File: src/rtl/multicycle_ctrl_if.sv
// Control bundle between the multi-cycle sequencer and the RV32I datapath /
// shared single-port memory. The controller side is "master", the datapath
// and memory side is "slave".
interface multicycle_ctrl_if #(
   parameter int CNT_W = 32
);
   // datapath / memory status into the controller
   logic [31:0]      instr;
   logic             zero;
   logic             mem_ready;

   // memory handshake
   logic             mem_req;
   logic             mem_we;

   // datapath controls
   logic             ir_we;
   logic             we;
   logic             rs2sel;
   logic [1:0]       regsel;
   logic [1:0]       imm_sel;
   logic             PCsel;
   logic             pc_we;
   logic [3:0]       ALUControl;

   // status
   logic             trap;
   logic [CNT_W-1:0] instret;

   modport master (
      input  instr, zero, mem_ready,
      output mem_req, mem_we, ir_we, we, rs2sel, regsel, imm_sel,
             PCsel, pc_we, ALUControl, trap, instret
   );

   modport slave (
      output instr, zero, mem_ready,
      input  mem_req, mem_we, ir_we, we, rs2sel, regsel, imm_sel,
             PCsel, pc_we, ALUControl, trap, instret
   );
endinterface

File: src/rtl/multicycle_ctrl.sv
// Multi-cycle RV32I control FSM. Sequences fetch, decode, execute, memory
// and write-back over a shared single-port memory, decodes the ALU operation,
// flags illegal encodings and counts retired instructions.
module multicycle_ctrl #(
   parameter int CNT_W = 32
) (
   input  logic                   clk,
   input  logic                   reset,
   multicycle_ctrl_if.master      bus
);

   typedef enum logic [2:0] {
      IDLE,
      FETCH,
      DECODE,
      EXECUTE,
      MEMORY,
      WRITEBACK
   } state_t;

   typedef enum logic [2:0] {
      C_R,
      C_I,
      C_LW,
      C_SW,
      C_BR,
      C_JAL,
      C_ILL
   } class_t;

   localparam logic [6:0] OP_R   = 7'b0110011;
   localparam logic [6:0] OP_I   = 7'b0010011;
   localparam logic [6:0] OP_LW  = 7'b0000011;
   localparam logic [6:0] OP_SW  = 7'b0100011;
   localparam logic [6:0] OP_BR  = 7'b1100011;
   localparam logic [6:0] OP_JAL = 7'b1101111;

   localparam logic [3:0] ALU_ADD  = 4'b0000;
   localparam logic [3:0] ALU_SUB  = 4'b0001;
   localparam logic [3:0] ALU_AND  = 4'b0010;
   localparam logic [3:0] ALU_OR   = 4'b0011;
   localparam logic [3:0] ALU_XOR  = 4'b0100;
   localparam logic [3:0] ALU_SLL  = 4'b0101;
   localparam logic [3:0] ALU_SRL  = 4'b0110;
   localparam logic [3:0] ALU_SRA  = 4'b0111;
   localparam logic [3:0] ALU_SLT  = 4'b1000;
   localparam logic [3:0] ALU_SLTU = 4'b1001;

   localparam logic [1:0] IMM_I = 2'b00;
   localparam logic [1:0] IMM_S = 2'b01;
   localparam logic [1:0] IMM_B = 2'b10;
   localparam logic [1:0] IMM_J = 2'b11;

   localparam logic [1:0] WB_ALU = 2'b00;
   localparam logic [1:0] WB_MEM = 2'b01;
   localparam logic [1:0] WB_PC4 = 2'b10;

   state_t           state_reg;
   state_t           state_next;
   class_t           cls;
   logic [CNT_W-1:0] instret_reg;

   logic [6:0]       opcode;
   logic [2:0]       funct3;
   logic             alt;
   logic [3:0]       alu_op;

   logic             mem_req;
   logic             mem_we;
   logic             ir_we;
   logic             we;
   logic             rs2sel;
   logic [1:0]       regsel;
   logic [1:0]       imm_sel;
   logic             PCsel;
   logic             pc_we;
   logic [3:0]       ALUControl;
   logic             trap;

   // Register specifiers and immediate bits are consumed by the datapath only.
   logic             unused_instr_bits;

   assign opcode = bus.instr[6:0];
   assign funct3 = bus.instr[14:12];
   assign alt    = bus.instr[30];
   assign unused_instr_bits = ^{bus.instr[31], bus.instr[29:15], bus.instr[11:7]};

   // ALU operation for register and immediate arithmetic; funct3 000 is only
   // a subtract for the register form.
   function automatic logic [3:0] alu_decode(input logic [2:0] f3,
                                             input logic       f_alt,
                                             input logic       is_reg);
      logic [3:0] op;
      case (f3)
         3'b000:  op = (is_reg && f_alt) ? ALU_SUB : ALU_ADD;
         3'b001:  op = ALU_SLL;
         3'b010:  op = ALU_SLT;
         3'b011:  op = ALU_SLTU;
         3'b100:  op = ALU_XOR;
         3'b101:  op = f_alt ? ALU_SRA : ALU_SRL;
         3'b110:  op = ALU_OR;
         default: op = ALU_AND;
      endcase
      return op;
   endfunction

   assign alu_op = alu_decode(funct3, alt, (cls == C_R));

   // Instruction class from the IR; anything not recognised is illegal.
   always_comb begin
      cls = C_ILL;
      case (opcode)
         OP_R:   cls = C_R;
         OP_I:   cls = C_I;
         OP_LW:  if (funct3 == 3'b010) cls = C_LW;
         OP_SW:  if (funct3 == 3'b010) cls = C_SW;
         OP_BR:  if (funct3[2:1] == 2'b00) cls = C_BR;
         OP_JAL: cls = C_JAL;
         default: cls = C_ILL;
      endcase
   end

   // State register; reset abandons any in-flight memory request.
   always_ff @(posedge clk) begin
      if (!reset) begin
         state_reg <= IDLE;
      end else begin
         state_reg <= state_next;
      end
   end

   // Next state and all datapath controls, decoded from state, class and mem_ready.
   always_comb begin
      state_next = state_reg;
      mem_req    = 1'b0;
      mem_we     = 1'b0;
      ir_we      = 1'b0;
      we         = 1'b0;
      rs2sel     = 1'b0;
      regsel     = WB_ALU;
      imm_sel    = IMM_I;
      PCsel      = 1'b0;
      pc_we      = 1'b0;
      ALUControl = ALU_ADD;
      trap       = 1'b0;

      case (state_reg)
         IDLE: begin
            state_next = FETCH;
         end

         FETCH: begin
            mem_req = 1'b1;
            if (bus.mem_ready) begin
               ir_we      = 1'b1;
               state_next = DECODE;
            end
         end

         DECODE: begin
            if (cls == C_ILL) begin
               trap       = 1'b1;
               pc_we      = 1'b1;
               state_next = FETCH;
            end else if (cls == C_JAL) begin
               state_next = WRITEBACK;
            end else begin
               state_next = EXECUTE;
            end
         end

         EXECUTE: begin
            case (cls)
               C_R: begin
                  ALUControl = alu_op;
                  state_next = WRITEBACK;
               end
               C_I: begin
                  rs2sel     = 1'b1;
                  ALUControl = alu_op;
                  state_next = WRITEBACK;
               end
               C_LW, C_SW: begin
                  rs2sel     = 1'b1;
                  imm_sel    = (cls == C_SW) ? IMM_S : IMM_I;
                  state_next = MEMORY;
               end
               C_BR: begin
                  ALUControl = ALU_SUB;
                  imm_sel    = IMM_B;
                  pc_we      = 1'b1;
                  // funct3[0] distinguishes BNE from BEQ
                  PCsel      = funct3[0] ? ~bus.zero : bus.zero;
                  state_next = FETCH;
               end
               default: state_next = FETCH;
            endcase
         end

         MEMORY: begin
            mem_req = 1'b1;
            mem_we  = (cls == C_SW);
            rs2sel  = 1'b1;
            imm_sel = (cls == C_SW) ? IMM_S : IMM_I;
            if (bus.mem_ready) begin
               if (cls == C_SW) begin
                  pc_we      = 1'b1;
                  state_next = FETCH;
               end else begin
                  state_next = WRITEBACK;
               end
            end
         end

         WRITEBACK: begin
            we         = 1'b1;
            pc_we      = 1'b1;
            state_next = FETCH;
            case (cls)
               C_R: begin
                  ALUControl = alu_op;
               end
               C_I: begin
                  rs2sel     = 1'b1;
                  ALUControl = alu_op;
               end
               C_LW: begin
                  regsel = WB_MEM;
               end
               C_JAL: begin
                  regsel  = WB_PC4;
                  imm_sel = IMM_J;
                  PCsel   = 1'b1;
               end
               default: ;
            endcase
         end

         default: state_next = IDLE;
      endcase
   end

   // Retired-instruction counter: every PC update except a trap retires one.
   always_ff @(posedge clk) begin
      if (!reset) begin
         instret_reg <= '0;
      end else if (pc_we && !trap) begin
         instret_reg <= instret_reg + 1'b1;
      end
   end

   assign bus.mem_req    = mem_req;
   assign bus.mem_we     = mem_we;
   assign bus.ir_we      = ir_we;
   assign bus.we         = we;
   assign bus.rs2sel     = rs2sel;
   assign bus.regsel     = regsel;
   assign bus.imm_sel    = imm_sel;
   assign bus.PCsel      = PCsel;
   assign bus.pc_we      = pc_we;
   assign bus.ALUControl = ALUControl;
   assign bus.trap       = trap;
   assign bus.instret    = instret_reg;

endmodule

File: src/flat_wrapper.sv
// flat-port wrapper written by rule: the top's interface ports become plain ports
module multicycle_ctrl_flat 
#(
   parameter int CNT_W = 32
)
  (clk, reset, bus_instr, bus_zero, bus_mem_ready, bus_mem_req, bus_mem_we, bus_ir_we, bus_we, bus_rs2sel, bus_regsel, bus_imm_sel, bus_PCsel, bus_pc_we, bus_ALUControl, bus_trap, bus_instret);
  multicycle_ctrl_if #(.CNT_W(CNT_W)) bus_i ();
  input  logic clk;
  input  logic reset;
  input wire logic [$bits(bus_i.instr)-1:0] bus_instr;
  input wire logic [$bits(bus_i.zero)-1:0] bus_zero;
  input wire logic [$bits(bus_i.mem_ready)-1:0] bus_mem_ready;
  output wire logic [$bits(bus_i.mem_req)-1:0] bus_mem_req;
  output wire logic [$bits(bus_i.mem_we)-1:0] bus_mem_we;
  output wire logic [$bits(bus_i.ir_we)-1:0] bus_ir_we;
  output wire logic [$bits(bus_i.we)-1:0] bus_we;
  output wire logic [$bits(bus_i.rs2sel)-1:0] bus_rs2sel;
  output wire logic [$bits(bus_i.regsel)-1:0] bus_regsel;
  output wire logic [$bits(bus_i.imm_sel)-1:0] bus_imm_sel;
  output wire logic [$bits(bus_i.PCsel)-1:0] bus_PCsel;
  output wire logic [$bits(bus_i.pc_we)-1:0] bus_pc_we;
  output wire logic [$bits(bus_i.ALUControl)-1:0] bus_ALUControl;
  output wire logic [$bits(bus_i.trap)-1:0] bus_trap;
  output wire logic [$bits(bus_i.instret)-1:0] bus_instret;
  assign bus_i.instr = bus_instr;
  assign bus_i.zero = bus_zero;
  assign bus_i.mem_ready = bus_mem_ready;
  assign bus_mem_req = bus_i.mem_req;
  assign bus_mem_we = bus_i.mem_we;
  assign bus_ir_we = bus_i.ir_we;
  assign bus_we = bus_i.we;
  assign bus_rs2sel = bus_i.rs2sel;
  assign bus_regsel = bus_i.regsel;
  assign bus_imm_sel = bus_i.imm_sel;
  assign bus_PCsel = bus_i.PCsel;
  assign bus_pc_we = bus_i.pc_we;
  assign bus_ALUControl = bus_i.ALUControl;
  assign bus_trap = bus_i.trap;
  assign bus_instret = bus_i.instret;
  multicycle_ctrl #(.CNT_W(CNT_W)) u_core (.clk(clk), .reset(reset), .bus(bus_i));
endmodule
File: config.mk
export PLATFORM = ihp-sg13g2
export DESIGN_NAME = multicycle_ctrl_flat
export DESIGN_NICKNAME = d
export VERILOG_FILES = /design/src/rtl/multicycle_ctrl_if.sv /design/src/rtl/multicycle_ctrl.sv /design/src/flat_wrapper.sv
export SDC_FILE = /design/constraint.sdc
export NUM_CORES = 1
export LEC_CHECK = 0
export BUFFER_PORTS_ARGS = -buffer_cell sg13g2_buf_2
export CORE_MARGIN = 22
export CORE_UTILIZATION = 45
export DETAILED_ROUTE_END_ITERATION = 16
export PLACE_DENSITY = 0.66
export SLEW_MARGIN = 10
export SYNTH_ARGS = -nofsm -noshare
export SYNTH_HDL_FRONTEND = slang
export SYNTH_SLANG_ARGS = --single-unit
File: constraint.sdc
create_clock -name clk -period 3.5 [get_ports clk]
set_clock_uncertainty 0.05 [all_clocks]
set_input_delay 0 -clock clk [delete_from_list [all_inputs] [get_ports clk]]
set_output_delay 0 -clock clk [all_outputs]
set_load 0.02 [all_outputs]
==> results of run 1 <==
[worst register-to-register path, stage by stage (launching register included)]
cell and delay, ns:
sg13g2_dfrbpq_1 0.26, sg13g2_nand3b_1 0.19, sg13g2_or4_1 0.28, sg13g2_and2_1 0.20
sg13g2_buf_1 0.21, sg13g2_buf_1 0.20, sg13g2_a21oi_1 0.13, sg13g2_mux2_1 0.18
[cell families after synthesis]
logic type                after synthesis  share of synthesized area
and+or+nand+nor                       165                      0.314
other                                   1                    0.00150
AOI/OAI and AO/OA                      52                      0.133
buffers and inverters                  33                     0.0750
xor gates and xnor gates                2                    0.00600
muxes                                  31                      0.116
DFF                                    35                      0.354
[cells in the final DEF, fill, tap and decap left out, types with 7 or more instances in the layout]
| master | Yosys | layout |
|---|---|---|
| sg13g2_buf_2 | 1 | 62 |
| sg13g2_nor2_1 | 44 | 44 |
| sg13g2_and2_1 | 37 | 37 |
| sg13g2_dfrbpq_1 | 35 | 35 |
| sg13g2_tiehi | 1 | 35 |
| sg13g2_mux2_1 | 31 | 31 |
| sg13g2_a21oi_2 | 27 | 27 |
| sg13g2_buf_1 | 9 | 25 |
| sg13g2_inv_1 | 13 | 18 |
| sg13g2_nand4_1 | 18 | 18 |
| sg13g2_nand3_1 | 17 | 17 |
| sg13g2_nand2_1 | 16 | 16 |
| sg13g2_o21ai_1 | 11 | 11 |
| sg13g2_buf_4 | 2 | 9 |
| sg13g2_a21oi_1 | 7 | 7 |
[cell usage after synthesis, types with 2 or more instances]
cell type,instances,area [um^2]
sg13g2_or4_1,3,43.5
sg13g2_a21o_1,3,38.1
sg13g2_and4_1,2,29.0
sg13g2_nor3_1,5,45.4
sg13g2_xnor2_1,2,29.0
sg13g2_a21oi_1,7,63.5
sg13g2_a221oi_1,2,29.0
sg13g2_buf_4,2,29.0
sg13g2_nand4_1,18,196
sg13g2_nand2_1,16,116
sg13g2_buf_1,9,65.3
sg13g2_nand3b_1,3,38.1
sg13g2_nand2b_1,5,45.4
sg13g2_dfrbpq_1,35,1710
sg13g2_nor2b_1,3,27.2
sg13g2_nor2_1,44,319
sg13g2_nor4_2,2,43.5
sg13g2_a21oi_2,27,392
sg13g2_and2_1,37,336
sg13g2_nand3_1,17,154
sg13g2_mux2_1,31,562
sg13g2_o21ai_1,11,99.8
sg13g2_buf_8,8,189
sg13g2_inv_1,13,70.8
sg13g2_and3_1,6,76.2
sg13g2_a22oi_1,2,21.7
[metrics by stage]
stage | std cells | setup WS (ns) | util | total power, mW | area, um^2
after floorplan | 353 | 2.10 | - | 0.576 | 5090
after global placement | 420 | 1.66 | 0.526 | 0.592 | 5540
after detailed placement | 420 | 1.64 | 0.526 | 0.592 | 5540
after CTS | 435 | 1.69 | 0.542 | 0.790 | 5710
after global routing | 435 | 1.55 | 0.542 | 0.814 | 5710
final | 435 | 1.70 | 0.542 | 0.785 | 5710
[final cells by class]
type,count,area (um^2),area share
tie,35,254,0.0445
clock inverter,5,27.2,0.00476
inverter,13,70.8,0.0124
clock buffer,9,131,0.0229
sequential,35,1710,0.300
multi-input combinational,250,2760,0.482
timing repair buffer,88,760,0.133
[worst max path at each step]
stage,end,slack [ns],depth (start not counted)
after floorplan,u_core.bus.instret[26],2.10,6
after global placement,u_core.bus.instret[29],1.66,8
after detailed placement,u_core.bus.instret[29],1.64,8
after CTS,u_core.bus.instret[29],1.69,7
after global routing,u_core.bus.instret[29],1.55,7
final,u_core.bus.instret[29],1.70,7
[power groups by stage]
stage,registers [mW],logic [mW],clock network [mW]
2_1_floorplan,0.549,0.0278,0
3_3_place_gp,0.550,0.0420,0
3_5_place_dp,0.550,0.0428,0
4_1_cts,0.543,0.0437,0.204
5_1_grt,0.542,0.0501,0.221
6_report,0.543,0.0441,0.198
[per-layer routing]
layer	wire, um	global-route usage	vias to the layer above
Metal3	4150	0.0926	24
Metal5	0	0	-
Metal1	-	-	1330
Metal4	110	0	0
Metal2	5470	0.168	1018
==> impl_metrics.csv, run 1 <==
group,metric,value,unit
floorplanning,die_width,148,um
power_and_ir_drop,power.switching_fraction,0.165,
setup_path,worstRegToRegCells,7,
hold_path,startpoint_of_the_tightest_hold_check_path,"reset",
cts,worst_skew_pair.late_latency,0.23,ns
final_layout,largest_register_ffs,32,
power_and_ir_drop,irDropWorstVdd,1.63,mV
hold_path,min_to,"u_core.bus.instret[20]",
route,detail_route.vias_per_cell,5.45,
floorplanning,floorplan.core_area,0.0105,mm^2
route,remaining_drc_errors,0,
power_and_ir_drop,cellInternalPower,0.655,mW
floorplanning,start_util,0.460,
global_route,grt_pass1_vias,2411,
cts,cts-root-buf,"sg13g2_buf_4",
yosys,ys_ff_latch,35,
final_layout,insertedDiodeCount,0,
setup_path,regToRegEndpoint,"u_core.bus.instret[29]",
cts,cts_num_sinks,35,
timing,worst_slew_margin_rel,0.830,
setup_path,cpPeakStageDelay,0.28,ns
cts,cts_buffer_depth,2,
setup_path,cell_seen_most_often_among_critical_path_stages,"sg13g2_buf_1",
global_route,grt_start_max_net_pins,9,
final_layout,final_net_count,468,
cts,buffer_count_from_post_cts_setup_fixing,0,
cts,post_cts_resized,0,
power_and_ir_drop,power.share.sequential,0.692,
setup_path,critical_path.startpoint_type,"flip-flop",
floorplanning,fp.dieArea,0.0218,mm^2
yosys,synth-seq-area-share,0.354,
floorplanning,well_tap_count,0,
timing,hold_slack,0.0214,ns
timing,max_slew.worst_pin.slew,0.426,ns
global_route,global_route_wire_length_before_repair,15500,um
timing,final_min_period_over_clock_period,0.514,
final_layout,area_growth_syn_to_layout,18.0,%
placement,routability_congestion_estimate,0.562,
final_layout,layout-drive-gt1-share,0.234,
global_route,antenna_violations_before_repair,0,
power_and_ir_drop,combPwrFrac,0.056,
power_and_ir_drop,leakage,319,nW
power_and_ir_drop,pwr_density_cell,137,mW/mm^2
global_route,grt_total_usage,0.0629,
setup_path,arrival_time_reported_for_the_critical_path_endpoint,1.86,ns
timing,setup_viols_final,0,
cts,worst_setup_hold_path_clk_slew,0.04,ns
yosys,synth.avg_cell_area,15.2,um^2
yosys,post_synthesis_cell_count,319,
timing,sum_of_negative_setup_slack,0,ns
setup_path,worst_path_dominant_cell_family,"simple AND/OR/NAND/NOR gates",
setup_path,end_kind,"flip-flop",
status,result_of_the_run,"finished clean",
setup_path,crit_path_cell_trace,"nand3b_1 > or4_1 > and2_1 > buf_1 > buf_1 > a21oi_1 > mux2_1",
setup_path,critPathBufInv,2,
power_and_ir_drop,net-switching-power,0.130,mW
job,number_of_violations_of_the_max_capacitance_limit,0,
global_route,grt_remaining_overflow,0,
timing,slew_viol_final,0,
timing,fanout_violations,0,
floorplanning,num_io_pins,84,
route,route.detailed.wl_per_inst,22.3,um
setup_path,cp_slowest_cell,"sg13g2_or4_1",
setup_path,r2r_start,"u_core.state_reg[0]",
placement,port-buffer-count,62,
setup_path,timing.critical_path.required,3.56,ns
route,vias,2372,
yosys,ys_warn_count,1,
cts,cts-buffers-inserted,9,
route,drtAntennaViolNets,0,
floorplanning,overall_die_height,148,um
timing,finalWorstPathRequiredPeriod,1.80,ns
cts,number_of_buffers_added_to_fix_hold_violations_after_cts,1,
setup_path,critical_path_fanout_max,7,
route,drt-pass1-iter-count,4,
route,drt_wl_total,9720,um
setup_path,critical_path.startpoint,"u_core.state_reg[0]",
setup_path,critical_path_class,"reg2reg",
hold_path,number_of_cells_traversed_by_the_worst_hold_path,3,
timing,hold_viol_final,0,
route,detailedRoute.firstIterationViolations,128,
placement,place.detailed.hpwl,7700,um
timing,max_freq,556,MHz
final_layout,filler_cell_count,639,
yosys,synth_area,0.00484,mm^2
yosys,dominant_synthesized_flop_cell,"sg13g2_dfrbpq_1",
floorplanning,std_cell_rows,27,
cts,ctsHtreeMaxLevel,3,
hold_path,timing.hold.worst.class,"in2reg",
power_and_ir_drop,clkPwrFrac,0.252,
cts,tritoncts,"built",
timing,grt_setup_unrepaired,"false",
yosys,synth_cell_types,32,
setup_path,setup.reg_to_reg.worst_slack,1.70,ns
Note: power is estimated with default switching activity, not from simulation.
==> run 2, diff against run 1 <==
==> constraint.sdc (replaced) <==
create_clock -name clk -period 1.8 [get_ports clk]
set_clock_uncertainty 0.05 [all_clocks]
set_input_delay 0 -clock clk [delete_from_list [all_inputs] [get_ports clk]]
set_output_delay 0 -clock clk [all_outputs]
set_load 0.02 [all_outputs]
==> impl_metrics.csv, run 2 (same netlist as run 1, synthesis figures left out) <==
group,metric,value,unit
cts,post_cts_resized,0,
cts,cts-buffers-inserted,9,
global_route,grt_remaining_overflow,0,
route,route.detailed.wl_per_inst,21.7,um
route,detailedRoute.firstIterationViolations,121,
route,route.metal3.wl,4260,um
route,drt-pass1-iter-count,7,
route,detail_route.vias_per_cell,5.54,
cts,number_of_buffers_added_to_fix_hold_violations_after_cts,1,
timing,grt_setup_unrepaired,"false",
placement,place_inst,423,
timing,worst_slew_margin_rel,0.853,
placement,place.detailed.hpwl,7580,um
placement,routability_congestion_estimate,0.566,
job,number_of_violations_of_the_max_capacitance_limit,0,
floorplanning,well_tap_count,0,
timing,max_slew.worst_pin.slew,0.369,ns
cts,ctsHtreeMaxLevel,3,
final_layout,top_library_cells_by_usage_in_the_layout_fill_and_taps_aside,"sg13g2_buf_2 (62), sg13g2_nor2_1 (44), sg13g2_and2_1 (37)",
final_layout,ff_latch_area,0.00171,mm^2
timing,setup_viols_final,0,
final_layout,area_growth_syn_to_layout,18.5,%
final_layout,insertedDiodeCount,0,
timing,fanout_violations,0,
power_and_ir_drop,leakage,322,nW
timing,max_freq,627,MHz
timing,slew_viol_final,0,
final_layout,fin_cells,438,
timing,final_critical_path_setup_slack,0.206,ns
route,dr_wl_metal4,179,um
cts,worst_skew_pair.late_latency,0.22,ns
cts,tritoncts,"built",
floorplanning,overall_die_height,148,um
floorplanning,fp.dieArea,0.0218,mm^2
cts,cts_buffer_depth,2,
cts,cts_num_sinks,35,
cts,buffer_count_from_post_cts_setup_fixing,0,
global_route,grt_start_max_net_pins,9,
route,drtAntennaViolNets,0,
setup_path,timing.critical_path.required,1.86,ns
timing,finalWorstPathRequiredPeriod,1.59,ns
global_route,antenna_violations_before_repair,0,
final_layout,largest_register_ffs,32,
global_route,global_route_wire_length_before_repair,15200,um
power_and_ir_drop,pwr_density_cell,265,mW/mm^2
setup_path,end_kind,"flip-flop",
route,remaining_drc_errors,0,
setup_path,arrival_time_reported_for_the_critical_path_endpoint,1.65,ns
cts,cts-root-buf,"sg13g2_buf_4",
route,drt_wl_total,9500,um
final_layout,filler_cell_count,625,
power_and_ir_drop,irDropWorstVdd,3.92,mV
hold_path,timing.hold.worst.class,"in2reg",
final_layout,layout-drive-gt1-share,0.233,
global_route,grt_pass1_vias,2498,
setup_path,critical_path_fanout_max,8,
timing,sum_of_negative_setup_slack,0,ns
final_layout,fin_util,0.545,
timing,hold_viol_final,0,
floorplanning,floorplan.core_area,0.0105,mm^2
final_layout,multiInputGateArea,0.00276,mm^2
timing,final_min_period_over_clock_period,0.885,
floorplanning,std_cell_rows,27,
floorplanning,start_util,0.460,
final_layout,layout.cells.most_common,"sg13g2_buf_2",
cts,worst_setup_hold_path_clk_slew,0.04,ns
placement,port-buffer-count,62,
route,vias,2427,
route,wirelength_metal2,5060,um
floorplanning,die_width,148,um
setup_path,critical_path.startpoint_type,"flip-flop",
global_route,grt_total_usage,0.0612,
status,result_of_the_run,"finished clean",
placement,dp_worst_setup_slack,0.220,ns
floorplanning,num_io_pins,84,
final_layout,final_net_count,471,
setup_path,critical_path_class,"reg2reg",
[run 2: cell count changes in the layout (fill, tap and decap cells not counted), sizes merged]
cell  change
buf       +3
[run 2: critical path: stages, from the launching register on]
cell and delay (ns):
sg13g2_dfrbpq_1 0.25, sg13g2_nand3b_1 0.18, sg13g2_or4_1 0.28, sg13g2_and2_1 0.20, sg13g2_buf_1 0.24, sg13g2_a21oi_2 0.10
sg13g2_mux2_1 0.17
[run 2: layout make-up]
cell class	instances	area share
clock buffer	9	0.0228
clock inverter	5	0.00475
inverter	13	0.0123
multi-input combinational	250	0.481
sequential	35	0.299
tie	35	0.0443
timing repair buffer	91	0.136
[run 2: worst paths after layout]
kind / cells after the start / startpoint / to / slack, ns
min: 3 / reset / u_core.bus.instret[20] / 0.03
max reg2reg: 6 / u_core.state_reg[1] / u_core.bus.instret[4] / 0.21
max: 6 / u_core.state_reg[1] / u_core.bus.instret[4] / 0.21
min reg2reg: 2 / u_core.bus.instret[31] / u_core.bus.instret[31] / 0.33
[run 2: layer usage]
metal | track usage | vias up | share of wire
Metal2 | 0.154 | 1058 | 0.53
Metal1 | - | 1337 | -
Metal3 | 0.0972 | 32 | 0.45
Metal4 | 0.000428 | 0 | 0.019
Metal5 | 0 | - | 0
[run 2: report_power, final]
group          switching, mW  internal (mW)  total (mW)
logic                 0.0560         0.0300      0.0861
registers            0.00275           1.05        1.06
clock network          0.189          0.191       0.381
total                  0.248           1.27        1.52
[run 2: metrics by stage]
stage | total power [mW] | area [um^2] | hold slack [ns]
global route | 1.58 | 5740 | 0.0147
finish | 1.52 | 5740 | 0.0292
detailed placement | 1.15 | 5560 | 0.181
floorplan | 1.12 | 5090 | 0.0103
CTS | 1.54 | 5740 | 0.0142
global placement | 1.15 | 5560 | 0.184
==> run 3, diff against run 2 <==
--- a/config.mk
+++ b/config.mk
@@ -5,11 +5,12 @@
 export SDC_FILE = /design/constraint.sdc
 export NUM_CORES = 1
 export LEC_CHECK = 0
+export ABC_AREA = 1
 export BUFFER_PORTS_ARGS = -buffer_cell sg13g2_buf_2
 export CORE_MARGIN = 22
 export CORE_UTILIZATION = 45
 export DETAILED_ROUTE_END_ITERATION = 16
-export PLACE_DENSITY = 0.66
+export PLACE_DENSITY = 0.69
 export SLEW_MARGIN = 10
 export SYNTH_ARGS = -nofsm -noshare
 export SYNTH_HDL_FRONTEND = slang
==> impl_metrics.csv, run 3 <==
group,metric,value,unit
power_and_ir_drop,clkPwrFrac,0.247,
route,route.detailed.wl_per_inst,19.0,um
floorplanning,fp.dieArea,0.0186,mm^2
global_route,antenna_violations_before_repair,0,
final_layout,layout-drive-gt1-share,0.229,
yosys,synth.avg_cell_area,13.2,um^2
route,vias,2021,
route,remaining_drc_errors,0,
floorplanning,well_tap_count,0,
cts,cts-buffers-inserted,9,
floorplanning,num_io_pins,84,
yosys,synth_top_area_share,0.447,
final_layout,layout.cells.most_common,"sg13g2_buf_2",
timing,max_freq,625,MHz
route,detailedRoute.firstIterationViolations,96,
power_and_ir_drop,combPwrFrac,0.053,
status,result_of_the_run,"finished clean",
global_route,grt_remaining_overflow,0,
hold_path,timing.hold.worst.class,"in2reg",
placement,port-buffer-count,62,
floorplanning,die_width,136,um
route,drtAntennaViolNets,0,
cts,ctsHtreeMaxLevel,3,
cts,cts_buffer_depth,2,
route,detail_route.vias_per_cell,4.93,
cts,tritoncts,"built",
power_and_ir_drop,irDropWorstVdd,3.74,mV
yosys,synth-seq-area-share,0.447,
yosys,synth.top_cells.by_area,"sg13g2_dfrbpq_1 (45%), sg13g2_nand2_1 (8.7%), sg13g2_nor2_1 (7.8%)",
timing,fanout_violations,0,
timing,setup_viols_final,0,
power_and_ir_drop,power.switching_fraction,0.155,
cts,worst_skew_pair.late_latency,0.22,ns
yosys,most_instantiated_library_cell_after_synthesis,"sg13g2_nand2_1",
floorplanning,std_cell_rows,24,
cts,cts-root-buf,"sg13g2_buf_4",
timing,worst_slew_margin_rel,0.906,
timing,sum_of_negative_setup_slack,0,ns
final_layout,fin_area,0.00490,mm^2
yosys,post_synthesis_cell_count,291,
final_layout,top_library_cells_by_usage_in_the_layout_fill_and_taps_aside,"sg13g2_buf_2 (62), sg13g2_inv_1 (50), sg13g2_nand2_1 (46)",
yosys,netlist_top_cells_count,"sg13g2_nand2_1 (46), sg13g2_inv_1 (45), sg13g2_nor2_1 (41), sg13g2_dfrbpq_1 (35), sg13g2_nor3_1 (30)",
global_route,global_route_wire_length_before_repair,12400,um
setup_path,timing.critical_path.required,1.85,ns
final_layout,insertedDiodeCount,0,
yosys,ys_warn_count,1,
cts,cts_num_sinks,35,
placement,detailed_place.area,0.00467,mm^2
setup_path,end_kind,"flip-flop",
power_and_ir_drop,leakage,231,nW
floorplanning,overall_die_height,136,um
job,number_of_violations_of_the_max_capacitance_limit,0,
timing,finalWorstPathRequiredPeriod,1.60,ns
yosys,synth_area_leader_cell,"sg13g2_dfrbpq_1",
global_route,grt_total_usage,0.0599,
power_and_ir_drop,pwr_density_cell,308,mW/mm^2
timing,slew_viol_final,0,
final_layout,largest_register_ffs,32,
setup_path,arrival_time_reported_for_the_critical_path_endpoint,1.66,ns
global_route,grt_pass1_vias,2032,
timing,final_min_period_over_clock_period,0.889,
setup_path,critical_path_fanout_max,5,
timing,grt_setup_unrepaired,"false",
setup_path,critical_path.startpoint_type,"flip-flop",
yosys,dominant_synthesized_flop_cell,"sg13g2_dfrbpq_1",
yosys,synth_area,0.00384,mm^2
placement,routability_congestion_estimate,0.506,
setup_path,critical_path_class,"reg2reg",
power_and_ir_drop,cellInternalPower,1.27,mW
final_layout,final_net_count,443,
power_and_ir_drop,net-switching-power,0.234,mW
yosys,ys_ff_latch,35,
final_layout,area_growth_syn_to_layout,27.8,%
route,drt_wl_total,7780,um
floorplanning,start_util,0.459,
global_route,grt_start_max_net_pins,9,
route,drt-pass1-iter-count,4,
timing,max_slew.worst_pin.slew,0.235,ns
timing,hold_viol_final,0,
power_and_ir_drop,power.share.sequential,0.700,
placement,place.detailed.hpwl,6500,um
cts,worst_setup_hold_path_clk_slew,0.04,ns
floorplanning,floorplan.core_area,0.00836,mm^2
yosys,synth_cell_types,26,
run 3: changes by cell type after synthesis, moves of 11 or more:
cell and delta:
sg13g2_a21oi_2 -27, sg13g2_nand4_1 -15, sg13g2_nor3_1 +25, sg13g2_mux2_1 -31, sg13g2_and2_1 -36, sg13g2_nand2_1 +30, sg13g2_a21oi_1 +11, sg13g2_inv_1 +32
run 3: path summary, 6_finish.rpt:
path,depth (start not counted),startpoint,end,slack [ns]
worst min-delay path,7,bus_instr[2],u_core.state_reg[2],0.13
worst max-delay path,11,u_core.bus.instret[1],u_core.bus.instret[28],0.20
worst max register to register,11,u_core.bus.instret[1],u_core.bus.instret[28],0.20
worst min register to register,2,u_core.bus.instret[15],u_core.bus.instret[15],0.26
run 3: cells by family (layout without fill, tap and decap cells):
group | Yosys count | count (layout) | synth area share
AOI/OAI and AO/OA | 28 | 28 | 0.0710
xor gates and xnor gates | 5 | 5 | 0.0189
buffers and inverters | 51 | 136 | 0.0762
DFF | 35 | 35 | 0.447
other | 1 | 35 | 0.00189
and+or+nand+nor | 171 | 171 | 0.385
run 3: area by class of cell:
| class | instances | area [um^2] |
|---|---|---|
| inverter | 48 | 270 |
| multi-input combinational | 204 | 1830 |
| fill | 494 | 3460 |
| clock inverter | 5 | 27.2 |
| tie | 35 | 254 |
| clock buffer | 9 | 131 |
| timing repair buffer | 74 | 675 |
| sequential | 35 | 1710 |
run 3: power groups by stage:
stage          logic, mW  registers (mW)  clock network (mW)
5_1_grt           0.0898            1.06               0.415
2_1_floorplan     0.0460            1.07                   0
6_report          0.0793            1.06               0.372
3_5_place_dp      0.0753            1.07                   0
4_1_cts           0.0781            1.06               0.386
3_3_place_gp      0.0740            1.07                   0
run 3: routing by layer:
metal | part of all wire | global-route usage | vias up | routed length [um]
Metal5 | 0 | 0 | - | 0
Metal4 | 0.014 | 0 | 0 | 112
Metal3 | 0.43 | 0.0891 | 21 | 3350
Metal2 | 0.55 | 0.160 | 838 | 4320
Metal1 | - | - | 1162 | -
run 3: what timing repair did:
| item | CTS | global route |
|---|---|---|
| hold buffers | 2 | 0 |
| setup endpoints to repair | 0 | 8 |
| hold endpoints to repair | 7 | 0 |
| gates resized for setup | 0 | 1 |
| setup buffers | 0 | 3 |
run 3: worst max-delay path: stages, from the launching register on:
cell             delay (ns)
sg13g2_dfrbpq_1        0.22
sg13g2_nand3_1         0.11
sg13g2_nor2b_1         0.14
sg13g2_nand4_1         0.17
sg13g2_inv_1           0.08
sg13g2_and3_1          0.16
sg13g2_nand3_1         0.10
sg13g2_buf_4           0.10
sg13g2_nor2_2          0.09
sg13g2_nand3_1         0.11
sg13g2_nand2_1         0.05
sg13g2_nor2b_2         0.10
run 3: per-stage QoR:
| step | hold slack [ns] | instances | setup WS (ns) | power [mW] | util |
|---|---|---|---|---|---|
| 2_1_floorplan | 0.00886 | 325 | 0.322 | 1.11 | - |
| 3_3_place_gp | 0.163 | 391 | 0.177 | 1.14 | 0.559 |
| 3_5_place_dp | 0.165 | 391 | 0.142 | 1.14 | 0.559 |
| 4_1_cts | 0.123 | 407 | 0.120 | 1.52 | 0.582 |
| 5_1_grt | 0.180 | 410 | 0.00943 | 1.56 | 0.586 |
| 6_report | 0.126 | 410 | 0.199 | 1.51 | 0.586 |
